==> src/rtl/coord_stepper_pkg.sv <==
// Shared constants for the Mandelbrot coordinate stepper: config addresses,
// reset coordinates derived from the coordinate width, and the demo FSM states.
package mandel_coord_pkg;

  localparam logic [1:0] CFG_LEFT  = 2'd0;
  localparam logic [1:0] CFG_TOP   = 2'd1;
  localparam logic [1:0] CFG_SCALE = 2'd2;
  localparam logic [1:0] CFG_RSVD  = 2'd3;

  typedef enum logic {DEMO_IDLE, DEMO_UPDATE} demo_state_e;

  // x carries bits-3 fraction bits, so -2.0 is -(2 << (bits-3)).
  function automatic int default_left(input int bits);
    return -(2 << (bits - 3));
  endfunction

  // y shares the fraction width of x; 1.5 = 3 << (bits-4).
  function automatic int default_top(input int bits);
    return 3 << (bits - 4);
  endfunction

  function automatic int default_scale(input int bits);
    return (bits >= 16) ? (240 << (bits - 16)) : (240 >> (16 - bits));
  endfunction

endpackage

==> src/rtl/coord_stepper_if.sv <==
// Bus between the video timing side (strobes, config) and the coordinate stepper.
interface coord_stepper_if #(
  parameter int BITS = 16
);
  // Strobes and config writes are single-cycle pulses with no ready: the
  // stepper accepts every asserted strobe on the edge where it is high.
  logic            cfg_wr;
  logic [1:0]      cfg_addr;
  logic [BITS-4:0] cfg_data;
  logic            demo_en;
  logic            next_pixel;
  logic            next_row;
  logic            next_frame;
  logic [BITS-1:0] x0;
  logic [BITS-2:0] y0;
  logic            cfg_pending;
  logic            demo_busy;

  modport master (
    output cfg_wr, cfg_addr, cfg_data, demo_en, next_pixel, next_row, next_frame,
    input  x0, y0, cfg_pending, demo_busy
  );

  modport slave (
    input  cfg_wr, cfg_addr, cfg_data, demo_en, next_pixel, next_row, next_frame,
    output x0, y0, cfg_pending, demo_busy
  );
endinterface

==> src/rtl/coord_shadow_reg.sv <==
// Shadow/live register pair: writes land in the shadow, commit copies it to live,
// and a lower-priority load lets the demo overwrite live directly.
module coord_shadow_reg #(
  parameter int               WIDTH     = 16,
  parameter logic [WIDTH-1:0] RESET_VAL = '0
) (
  input  logic             clk,
  input  logic             rst_n,
  input  logic             wr_i,
  input  logic [WIDTH-1:0] wdata_i,
  input  logic             commit_i,
  input  logic             load_i,
  input  logic [WIDTH-1:0] load_val_i,
  output logic [WIDTH-1:0] live_o,
  output logic [WIDTH-1:0] live_d_o
);

  logic [WIDTH-1:0] shadow_q, shadow_d;
  logic [WIDTH-1:0] live_q, live_d;

  // Commit reads the post-write shadow so a same-cycle write is included.
  always_comb begin
    shadow_d = wr_i ? wdata_i : shadow_q;
    live_d   = live_q;
    if (commit_i)    live_d = shadow_d;
    else if (load_i) live_d = load_val_i;
  end

  always_ff @(posedge clk or negedge rst_n) begin
    if (!rst_n) begin
      shadow_q <= RESET_VAL;
      live_q   <= RESET_VAL;
    end else begin
      shadow_q <= shadow_d;
      live_q   <= live_d;
    end
  end

  assign live_o   = live_q;
  assign live_d_o = live_d;

endmodule

==> src/rtl/coord_stepper.sv <==
// Steps the Mandelbrot pixel coordinate per pixel/row/frame with atomic config commit.
// Define COORD_DEMO_ZOOM_EN to include the per-frame zoom demo FSM.
module coord_stepper
  import mandel_coord_pkg::*;
#(
  parameter int BITS       = 16,
  parameter int SCALE_BITS = 10,
  parameter int H_PIXELS   = 640,
  parameter int V_PIXELS   = 480,
  parameter int MIN_SCALE  = 16
) (
  input  logic        clk,
  input  logic        rst_n,
  coord_stepper_if.slave bus,
  output demo_state_e dbg_demo_state_o
);

  localparam logic [BITS-1:0]       LEFT_RST  = BITS'(default_left(BITS));
  localparam logic [BITS-2:0]       TOP_RST   = (BITS-1)'(default_top(BITS));
  localparam logic [SCALE_BITS-1:0] SCALE_RST = SCALE_BITS'(default_scale(BITS));

  logic                  wr_ok, commit, demo_upd;
  logic [BITS-1:0]       left_live, left_d, left_demo;
  logic [BITS-2:0]       top_live, top_d, top_demo;
  logic [SCALE_BITS-1:0] scale_live, scale_demo, unused_scale_d;
  logic [BITS-1:0]       step_x;
  logic [BITS-2:0]       step_y;
  logic [BITS-1:0]       x_q, xrs_q;
  logic [BITS-2:0]       y_q, yrs_q;
  logic                  pending_q;

  assign wr_ok  = bus.cfg_wr && (bus.cfg_addr != CFG_RSVD);
  assign commit = bus.next_frame && (pending_q || wr_ok);
  assign step_x = {{(BITS-SCALE_BITS){1'b0}}, scale_live};
  assign step_y = {{(BITS-1-SCALE_BITS){1'b0}}, scale_live};

  coord_shadow_reg #(.WIDTH(BITS), .RESET_VAL(LEFT_RST)) u_left (
    .clk(clk), .rst_n(rst_n),
    .wr_i(wr_ok && bus.cfg_addr == CFG_LEFT), .wdata_i({bus.cfg_data, 3'b000}),
    .commit_i(commit), .load_i(demo_upd), .load_val_i(left_demo),
    .live_o(left_live), .live_d_o(left_d)
  );

  coord_shadow_reg #(.WIDTH(BITS-1), .RESET_VAL(TOP_RST)) u_top (
    .clk(clk), .rst_n(rst_n),
    .wr_i(wr_ok && bus.cfg_addr == CFG_TOP), .wdata_i({bus.cfg_data, 2'b00}),
    .commit_i(commit), .load_i(demo_upd), .load_val_i(top_demo),
    .live_o(top_live), .live_d_o(top_d)
  );

  coord_shadow_reg #(.WIDTH(SCALE_BITS), .RESET_VAL(SCALE_RST)) u_scale (
    .clk(clk), .rst_n(rst_n),
    .wr_i(wr_ok && bus.cfg_addr == CFG_SCALE), .wdata_i(bus.cfg_data[SCALE_BITS-1:0]),
    .commit_i(commit), .load_i(demo_upd), .load_val_i(scale_demo),
    .live_o(scale_live), .live_d_o(unused_scale_d)
  );

`ifdef COORD_DEMO_ZOOM_EN
  demo_state_e state_q;
  logic        busy_q;
  logic        demo_wrap;

  always_ff @(posedge clk or negedge rst_n) begin
    if (!rst_n) begin
      state_q <= DEMO_IDLE;
      busy_q  <= 1'b0;
    end else begin
      unique case (state_q)
        DEMO_IDLE: if (bus.next_frame && bus.demo_en && !commit) begin
          state_q <= DEMO_UPDATE;
          busy_q  <= 1'b1;
        end
        DEMO_UPDATE: begin
          state_q <= DEMO_IDLE;
          busy_q  <= 1'b0;
        end
      endcase
    end
  end

  // Shrinking the step by one LSB while shifting the origin by half a screen
  // keeps the centre pixel fixed.
  assign demo_wrap        = (scale_live <= SCALE_BITS'(MIN_SCALE));
  assign demo_upd         = (state_q == DEMO_UPDATE);
  assign left_demo        = demo_wrap ? LEFT_RST  : left_live + BITS'(H_PIXELS / 2);
  assign top_demo         = demo_wrap ? TOP_RST   : top_live - (BITS-1)'(V_PIXELS / 2);
  assign scale_demo       = demo_wrap ? SCALE_RST : scale_live - 1'b1;
  assign bus.demo_busy    = busy_q;
  assign dbg_demo_state_o = state_q;
`else
  logic unused_demo_en;
  assign unused_demo_en   = bus.demo_en;
  assign demo_upd         = 1'b0;
  assign left_demo        = left_live;
  assign top_demo         = top_live;
  assign scale_demo       = scale_live;
  assign bus.demo_busy    = 1'b0;
  assign dbg_demo_state_o = DEMO_IDLE;
`endif

  always_ff @(posedge clk or negedge rst_n) begin
    if (!rst_n) begin
      x_q       <= LEFT_RST;
      xrs_q     <= LEFT_RST;
      y_q       <= TOP_RST;
      yrs_q     <= TOP_RST;
      pending_q <= 1'b0;
    end else begin
      pending_q <= bus.next_frame ? 1'b0 : (pending_q | wr_ok);
      if (bus.next_frame) begin
        x_q   <= left_d;
        xrs_q <= left_d;
        y_q   <= top_d;
        yrs_q <= top_d;
      end else if (bus.next_row) begin
        x_q   <= xrs_q;
        yrs_q <= yrs_q - step_y;
        y_q   <= yrs_q - step_y;
      end else if (bus.next_pixel) begin
        x_q <= x_q + step_x;
      end
    end
  end

  assign bus.x0          = x_q;
  assign bus.y0          = y_q;
  assign bus.cfg_pending = pending_q;

endmodule

==> src/flat_wrapper.sv <==
// flat-port wrapper written by rule: the top's interface ports become plain ports
module coord_stepper_flat import mandel_coord_pkg::*;
#(
  parameter int BITS       = 16,
  parameter int SCALE_BITS = 10,
  parameter int H_PIXELS   = 640,
  parameter int V_PIXELS   = 480,
  parameter int MIN_SCALE  = 16
)
  (clk, rst_n, dbg_demo_state_o, bus_cfg_wr, bus_cfg_addr, bus_cfg_data, bus_demo_en, bus_next_pixel, bus_next_row, bus_next_frame, bus_x0, bus_y0, bus_cfg_pending, bus_demo_busy);
  coord_stepper_if #(.BITS(BITS)) bus_i ();
  input  logic clk;
  input  logic rst_n;
  output demo_state_e dbg_demo_state_o;
  input wire logic [$bits(bus_i.cfg_wr)-1:0] bus_cfg_wr;
  input wire logic [$bits(bus_i.cfg_addr)-1:0] bus_cfg_addr;
  input wire logic [$bits(bus_i.cfg_data)-1:0] bus_cfg_data;
  input wire logic [$bits(bus_i.demo_en)-1:0] bus_demo_en;
  input wire logic [$bits(bus_i.next_pixel)-1:0] bus_next_pixel;
  input wire logic [$bits(bus_i.next_row)-1:0] bus_next_row;
  input wire logic [$bits(bus_i.next_frame)-1:0] bus_next_frame;
  output wire logic [$bits(bus_i.x0)-1:0] bus_x0;
  output wire logic [$bits(bus_i.y0)-1:0] bus_y0;
  output wire logic [$bits(bus_i.cfg_pending)-1:0] bus_cfg_pending;
  output wire logic [$bits(bus_i.demo_busy)-1:0] bus_demo_busy;
  assign bus_i.cfg_wr = bus_cfg_wr;
  assign bus_i.cfg_addr = bus_cfg_addr;
  assign bus_i.cfg_data = bus_cfg_data;
  assign bus_i.demo_en = bus_demo_en;
  assign bus_i.next_pixel = bus_next_pixel;
  assign bus_i.next_row = bus_next_row;
  assign bus_i.next_frame = bus_next_frame;
  assign bus_x0 = bus_i.x0;
  assign bus_y0 = bus_i.y0;
  assign bus_cfg_pending = bus_i.cfg_pending;
  assign bus_demo_busy = bus_i.demo_busy;
  coord_stepper #(.BITS(BITS), .SCALE_BITS(SCALE_BITS), .H_PIXELS(H_PIXELS), .V_PIXELS(V_PIXELS), .MIN_SCALE(MIN_SCALE)) u_core (.clk(clk), .rst_n(rst_n), .bus(bus_i), .dbg_demo_state_o(dbg_demo_state_o));
endmodule
==> config.mk <==
export PLATFORM = asap7
export DESIGN_NAME = coord_stepper_flat
export DESIGN_NICKNAME = d
export VERILOG_FILES = /design/src/rtl/coord_stepper_pkg.sv /design/src/rtl/coord_stepper_if.sv /design/src/rtl/coord_shadow_reg.sv /design/src/rtl/coord_stepper.sv /design/src/flat_wrapper.sv
export SDC_FILE = /design/constraint.sdc
export NUM_CORES = 1
export LEC_CHECK = 0
export ABC_CLOCK_PERIOD_IN_PS = 234
export BUFFER_PORTS_ARGS = -buffer_cell BUFx2_ASAP7_75t_R
export CAP_MARGIN = 25
export CORE_MARGIN = 1
export CORE_UTILIZATION = 35
export CORNER = BC
export CTS_CLUSTER_DIAMETER = 20
export CTS_CLUSTER_SIZE = 10
export DETAILED_ROUTE_END_ITERATION = 10
export PLACE_DENSITY_LB_ADDON = 0.1
export SLEW_MARGIN = 15
export SYNTH_ARGS = -nofsm -noshare
export SYNTH_HDL_FRONTEND = slang
export SYNTH_SLANG_ARGS = --single-unit
==> constraint.sdc <==
# times in ps, capacitances in fF
create_clock -name clk -period 234 [get_ports clk]
set_input_delay 11.7 -clock clk [delete_from_list [all_inputs] [get_ports clk]]
set_output_delay 11.7 -clock clk [all_outputs]
set_load 5 [all_outputs]
==> out/results.tsv, run 1 <==
stage	metric	value	unit
grt	grt_overflow	0	
sta	slew_headroom	0.7182	
synth	syn_area_per_cell	0.1489	um^2
clock_tree	ctsLongestPathBuffers	2	
sta	holdWs	1.126	ps
power	p_leak	67.28	nW
synth	synthesis.area	101.6	um^2
synth	synth_warnings	1	
sta	finalHoldViolations	0	
worst_setup_path	cp_common_cell	OR2x2	
clock_tree	root_buffer	BUFx4	
synth	yosysUniqueCellTypes	39	
grt	grt_pass1_vias	6593	
placement	port_buffers	52	
floorplan	core_area	283.8	um^2
synth	yosysSeqAreaShare	0.4852	
clock_tree	clock_latency	63	ps
finish	final_net_count	996	
worst_hold_path	hp-class	in2reg	
finish	drive_above_1_share	0.4162	
worst_setup_path	path_cells	OR2x2, INVx2, FAx1, MAJx2, OA221x2, OR3x1, OR2x2, AO21x2, NOR2x1, XNOR2x2, AO21x1	
floorplan	rows	62	
sta	fmax	3759	MHz
worst_setup_path	slowest_stage	DFFASRHQNx1	
route	drt_pass1_iterations	3	
power	power.density	27680	nW/um^2
sta	clock_skew	4.368	ps
worst_setup_path	cp_top_family	simple AND/OR/NAND/NOR gates	
sta	layout_setup_ws	-32.02	ps
power	ir_drop	8.073	mV
finish	synthToLayoutAreaGrowth	25.31	%
worst_setup_path	cp-start-kind	flop	
floorplan	num_io_pins	56	
sta	final_min_period_over_clock_period	1.137	
floorplan	die_area	362.3	um^2
sta	setup_violations	12	
grt	grt.total_usage	0.08095	
route	num_vias	7191	
synth	async_flop_share	1.000	
route	ant_nets	0	
worst_setup_path	cp_slowest_stage_delay	45	ps
grt	grt_pass1_wl	3.668	mm
synth	synth_ff_type	DFFASRHQNx1	
sta	fin_crit	266.0	ps
sta	tightest_slew	90.18	ps
run_status	violations	setup timing	
clock_tree	clock_sinks	130	
clock_tree	cts_tree	built	
route	viasPerCell	6.484	
route	wl	2.332	mm
clock_tree	htree_levels	4	
worst_setup_path	endpoint_kind	flop	
floorplan	die_w	19.03	um
placement	dpl.cell_count	1005	
synth	synth_seq_cells	130	
placement	dp_hpwl	1.651	mm
worst_setup_path	worst-setup-path-type	reg2reg	
placement	gp_congestion	0.5454	
clock_tree	cts_buffers	17	
finish	n_fill_cell	1528	
sta	rsz0062_at_grt	true	
sta	drv_slew	0	
clock_tree	clkTransAtPathRegs	12	ps
grt	grt_max_degree	31	
synth	netlist_instances	682	
worst_setup_path	arrival	314	ps
run	drv_cap	0	
route	routedWlPerCell	2.103	um
route	drc	0	
run_status	status	complete, but fails checks	
finish	diodes	0	
worst_setup_path	path_max_fanout	3	
worst_setup_path	cp.required	282	ps
floorplan	die_height	19.03	um
worst_setup_path	critical_path_buf_inv_count	1	
route	drt_iter0_drc	148	
finish	fin_cells	1109	
floorplan	start_util	0.3578	
[cells in the final DEF, fill, tap and decap left out, types with 2 or more instances in the layout]
cell type and instances:
DFFASRHQNx1 130, TIEHIx1 130, BUFx2 119, NAND2x1 65
INVx1 61, AO21x1 58, OA21x2 56, AND2x2 53
BUFx3 52, NOR2x1 38, MAJx2 19, OAI21x1 18
XNOR2x2 18, OR3x1 17, BUFx10 16, AND3x1 14
OR2x2 13, XNOR2x1 13, AOI21x1 13, INVx2 10
OA211x2 10, BUFx6f 10, XOR2x2 7, AO21x2 6
INVx3 4, INVx5 4, AND4x1 3, OR4x1 3
BUFx8 3, NAND3x1 2, AO221x1 2, FAx1 2
TIELOx1 2, INVx4 2
[area by class of cell]
cell class,instances,area (um^2),area share
Tie cell,132,5.774,0.04537
Clock inverter,10,0.8748,0.006874
Clock buffer,22,4.199,0.03299
Sequential cell,130,49.28,0.3872
Inverter,71,3.251,0.02555
Tap cell,124,3.616,0.02841
Timing Repair Buffer,180,14.61,0.1148
Multi-Input combinational cell,440,45.66,0.3588
[what timing repair did]
item	CTS	global route
setup buffers	3	2
resized for setup	0	2
pin swaps	13	15
hold endpoints to repair	199	0
endpoints found under the setup margin	14	18
hold buffers	67	0
[stage by stage]
stage	setup TNS [ps]	utilization	total power, mW	worst slack [ps]	cell area [um^2]
after floorplan	-148.2	-	2.268	-23.75	107.3
final	-234.0	0.4484	3.523	-32.02	127.3
after global routing	-363.0	0.4484	3.641	-40.04	127.3
after CTS	-249.7	0.4475	3.527	-32.10	127.0
after global placement	-192.3	0.4113	2.575	-28.30	116.7
after detailed placement	-236.7	0.4113	2.581	-30.13	116.7
[tightest hold or removal path, cell delays in order]
cell	delay (ps)
BUFx2	11
BUFx2	21
OA33x2	29
[routing by layer]
layer  track usage  routed length (um)  vias to the layer above
M6               0                   0                        0
M3          0.1558                1124                      335
M4         0.01607                 149                       42
M1               -                   -                     2628
M7               0                   0                        -
M2          0.2066                1015                     4186
M5         0.01860                  42                        0
[sequential cells by signal (all words and copies together), names as in the netlist]
| signal | count |
|---|---|
| u_core.u_left.shadow_q | 16 |
| u_core.bus.cfg_pending | 1 |
| u_core.u_left.live_o | 16 |
| u_core.bus.y0 | 15 |
| u_core.xrs_q | 16 |
| u_core.u_top.shadow_q | 15 |
| u_core.bus.x0 | 16 |
| u_core.u_top.live_o | 15 |
| u_core.u_scale.shadow_q | 10 |
| u_core.u_scale.live_o | 10 |
[final timing paths]
path | from | to | slack [ps] | cells after the start
max | u_core.u_scale.live_o[0] | u_core.bus.x0[12] | -32 | 11
min | bus_next_pixel | u_core.bus.x0[2] | 1 | 3
max reg2reg | u_core.u_scale.live_o[0] | u_core.bus.x0[12] | -32 | 11
min reg2reg | u_core.u_left.shadow_q[1] | u_core.u_left.shadow_q[1] | 38 | 1
max in group asynchronous | rst_n | u_core.u_scale.live_o[5] | 155 | 6
min in group asynchronous | rst_n | u_core.u_scale.shadow_q[9] | 2 | 5
[report_power, final]
group / leakage [nW] / switching (mW) / internal [mW] / total (mW)
Clock: 4.59 / 0.374 / 0.520 / 0.894
Sequential: 15.6 / 0.127 / 0.957 / 1.08
Combinational: 47.1 / 0.726 / 0.818 / 1.54
[cell usage after synthesis, types with 5 or more instances]
cell type	count	area, um^2
AND2x2	53	4.636
AND3x1	14	1.225
AO21x1	58	5.074
AO21x2	6	0.6124
AOI21x1	13	1.516
BUFx2	26	1.895
BUFx3	8	0.6998
BUFx6f	5	0.7290
DFFASRHQNx1	130	49.28
INVx1	63	2.756
INVx2	8	0.4666
MAJx2	19	2.493
NAND2x1	65	5.686
NOR2x1	38	3.324
OA211x2	10	1.166
OA21x2	56	5.715
OAI21x1	18	2.100
OR2x2	13	1.137
OR3x1	17	1.487
XNOR2x1	13	2.274
XNOR2x2	18	2.887
XOR2x2	7	1.123
[kinds of logic (layout without fill, tap and decap cells)]
| logic type | Yosys count | after routing | share of synthesized area |
|---|---|---|---|
| compound gates | 169 | 169 | 0.1724 |
| xor+xnor | 38 | 38 | 0.06187 |
| fa+ha+maj | 21 | 21 | 0.02857 |
| buf+inv | 110 | 283 | 0.06446 |
| flops | 130 | 130 | 0.4852 |
| other cells | 2 | 132 | 0.0008613 |
| simple gates | 212 | 212 | 0.1866 |
Note: power is estimated with default switching activity, not from simulation.
==> run 2: changes to the inputs <==
--- a/config.mk
+++ b/config.mk
@@ -9,7 +9,7 @@
 export BUFFER_PORTS_ARGS = -buffer_cell BUFx2_ASAP7_75t_R
 export CAP_MARGIN = 25
 export CORE_MARGIN = 1
-export CORE_UTILIZATION = 35
+export CORE_UTILIZATION = 50
 export CORNER = BC
 export CTS_CLUSTER_DIAMETER = 20
 export CTS_CLUSTER_SIZE = 10
==> run 2 against run 1 <==
  * The run still ends with setup timing unresolved
  * Wire length shrank 9.2%
  * Via count decreased by 0.31%
  * Clock-buffer cell count decreased by 1
  * Clock skew fell by 0.55 ps
  * Die area decreased by 27%
  * Hold slack got worse by 0.31 ps
  * Sequential power is essentially flat
  * Fmax rose by 1.1%
  * Power fell by 0.49%
  * Critical path depth grew 1
  * Critical path type unchanged
  * Critical endpoint is now u_core.bus.y0[12]
==> out/results.tsv, run 2 (same netlist as run 1, synthesis figures left out) <==
stage	metric	value	unit
sta	tightest_slew	92.59	ps
route	drt_pass1_iterations	3	
floorplan	core_area	199.4	um^2
finish	layout_common_cells	DFFASRHQNx1 (130), TIEHIx1 (130), BUFx2 (124)	
power	seqPwrFrac	0.311	
sta	setup_violations	14	
sta	clock_skew	3.815	ps
worst_setup_path	cp-start-kind	flop	
grt	grt_overflow	0	
floorplan	num_io_pins	56	
power	power.density	27520	nW/um^2
power	p_total	3.506	mW
finish	n_fill_cell	1046	
floorplan	start_util	0.5094	
grt	grt_pass1_vias	6573	
finish	drive_above_1_share	0.4180	
power	ir_drop	7.344	mV
worst_setup_path	path_max_fanout	5	
floorplan	rows	52	
clock_tree	clkTransAtPathRegs	12	ps
grt	grt.total_usage	0.1012	
worst_setup_path	endpoint_kind	flop	
clock_tree	htree_levels	4	
worst_setup_path	arrival	309	ps
power	intPower	2.284	mW
grt	grt_pass1_wl	3.399	mm
finish	fin_util	0.6389	
worst_hold_path	hp-class	in2async	
worst_setup_path	r2r_slack	-29	ps
route	wl	2.117	mm
route	routedWlPerCell	1.939	um
sta	finalHoldViolations	0	
finish	diodes	0	
clock_tree	clock_sinks	130	
clock_tree	root_buffer	BUFx4	
sta	drv_slew	0	
run_status	violations	setup timing	
clock_tree	cts_buffers	17	
worst_setup_path	crit-reg2reg-launch	u_core.u_scale.live_o[0]	
sta	slew_headroom	0.7107	
route	wl_m4	210	um
run	drv_cap	0	
placement	gp_congestion	0.5635	
finish	regArea	49.28	um^2
finish	synthToLayoutAreaGrowth	25.42	%
route	viasPerCell	6.565	
run_status	status	complete, but fails checks	
worst_setup_path	reg2reg_depth	12	
sta	fmax	3799	MHz
route	m2Wirelength	870	um
floorplan	die_area	264.1	um^2
floorplan	die_w	16.25	um
route	ant_nets	0	
placement	port_buffers	52	
power	p_leak	67.72	nW
power	switching_share	0.3485	
worst_setup_path	cp.required	280	ps
power	p_sw	1.222	mW
placement	dp_hpwl	1.503	mm
floorplan	die_height	16.25	um
power	pwr-share-comb	0.443	
sta	layout_setup_ws	-29.24	ps
clock_tree	cts_tree	built	
route	wl_m3	995	um
sta	rsz0062_at_grt	true	
route	drc	0	
clock_tree	clock_latency	62	ps
sta	final_min_period_over_clock_period	1.125	
sta	fin_crit	263.2	ps
finish	multiInputGateArea	45.71	um^2
route	drt_iter0_drc	220	
grt	grt_max_degree	34	
clock_tree	ctsLongestPathBuffers	2	
power	clockPowerShare	0.247	
worst_setup_path	regToRegEndpoint	u_core.bus.y0[12]	
finish	final_net_count	1000	
route	num_vias	7169	
worst_setup_path	worst-setup-path-type	reg2reg	
==> run 2: cell types whose count changed in the layout (fill, tap and decap cells not counted), sizes merged <==
cell and change:
BUF +3, CKINVDC +1, INV -1
==> run 2: area by class of cell <==
class / instances / area share
flip-flops and latches: 130 / 0.3869
clock buffers: 21 / 0.03159
inverters: 71 / 0.02575
repair buffers: 184 / 0.1191
tie cells: 132 / 0.04532
multi-input cells: 440 / 0.3588
clock inverters: 10 / 0.008699
well taps: 104 / 0.02381
==> run 2: metal layers <==
layer,vias up,track usage,share of wire
M1,2636,-,-
M2,4087,0.2591,0.41
M3,405,0.1900,0.47
M4,41,0.02619,0.099
M5,0,0.02379,0.019
M6,0,0,0
M7,-,0,0
==> run 2: power by group through the flow <==
stage | combinational [mW] | clock (mW) | sequential [mW]
after global placement | 1.45 | 0 | 1.10
final | 1.55 | 0.864 | 1.09
after floorplan | 1.18 | 0 | 1.09
after global routing | 1.61 | 0.900 | 1.10
after CTS | 1.52 | 0.873 | 1.09
after detailed placement | 1.46 | 0 | 1.10
==> run 2: worst max-delay path, cell delays in order (launching register included) <==
cell	delay, ps
DFFASRHQNx1	42
BUFx3	17
INVx3	6
AND2x4	13
FAx1	18
INVx1	11
MAJx2	22
OR3x1	25
NAND2x2	13
AOI221x1	26
AND4x1	25
XNOR2x1	10
AO21x2	17
==> run 2: worst max path at each step <==
stage	start	endpoint	depth (start not counted)	slack, ps
6_report	u_core.u_scale.live_o[0]	u_core.bus.y0[12]	12	-29
5_1_grt	u_core.bus.x0[0]	u_core.bus.x0[14]	11	-35
4_1_cts	u_core.u_scale.live_o[0]	u_core.bus.x0[14]	11	-29
3_5_place_dp	u_core.bus.x0[0]	u_core.bus.x0[14]	11	-29
3_3_place_gp	u_core.bus.x0[0]	u_core.bus.x0[14]	11	-28
2_1_floorplan	u_core.u_scale.live_o[0]	u_core.bus.x0[14]	11	-24
==> run 2: through the flow <==
stage	area, um^2	worst slack [ps]	TNS (ps)	std cells	hold WS, ps
after floorplan	107.3	-23.75	-148.2	812	-14.09
after global placement	115.9	-27.65	-214.8	979	21.65
after detailed placement	115.9	-29.00	-250.2	979	22.87
after CTS	126.7	-29.35	-263.8	1086	0.7187
after global routing	127.4	-35.12	-352.9	1092	2.182
final	127.4	-29.24	-263.4	1092	0.8130
==> run 2: timing repair <==
item / CTS / global route
gates cloned: 0 / 0
resized for setup: 2 / 4
pin swaps: 18 / 23
setup buffers: 4 / 7
endpoints found under the setup margin: 15 / 18
hold buffers: 72 / 0
endpoints found under the hold margin: 183 / 0
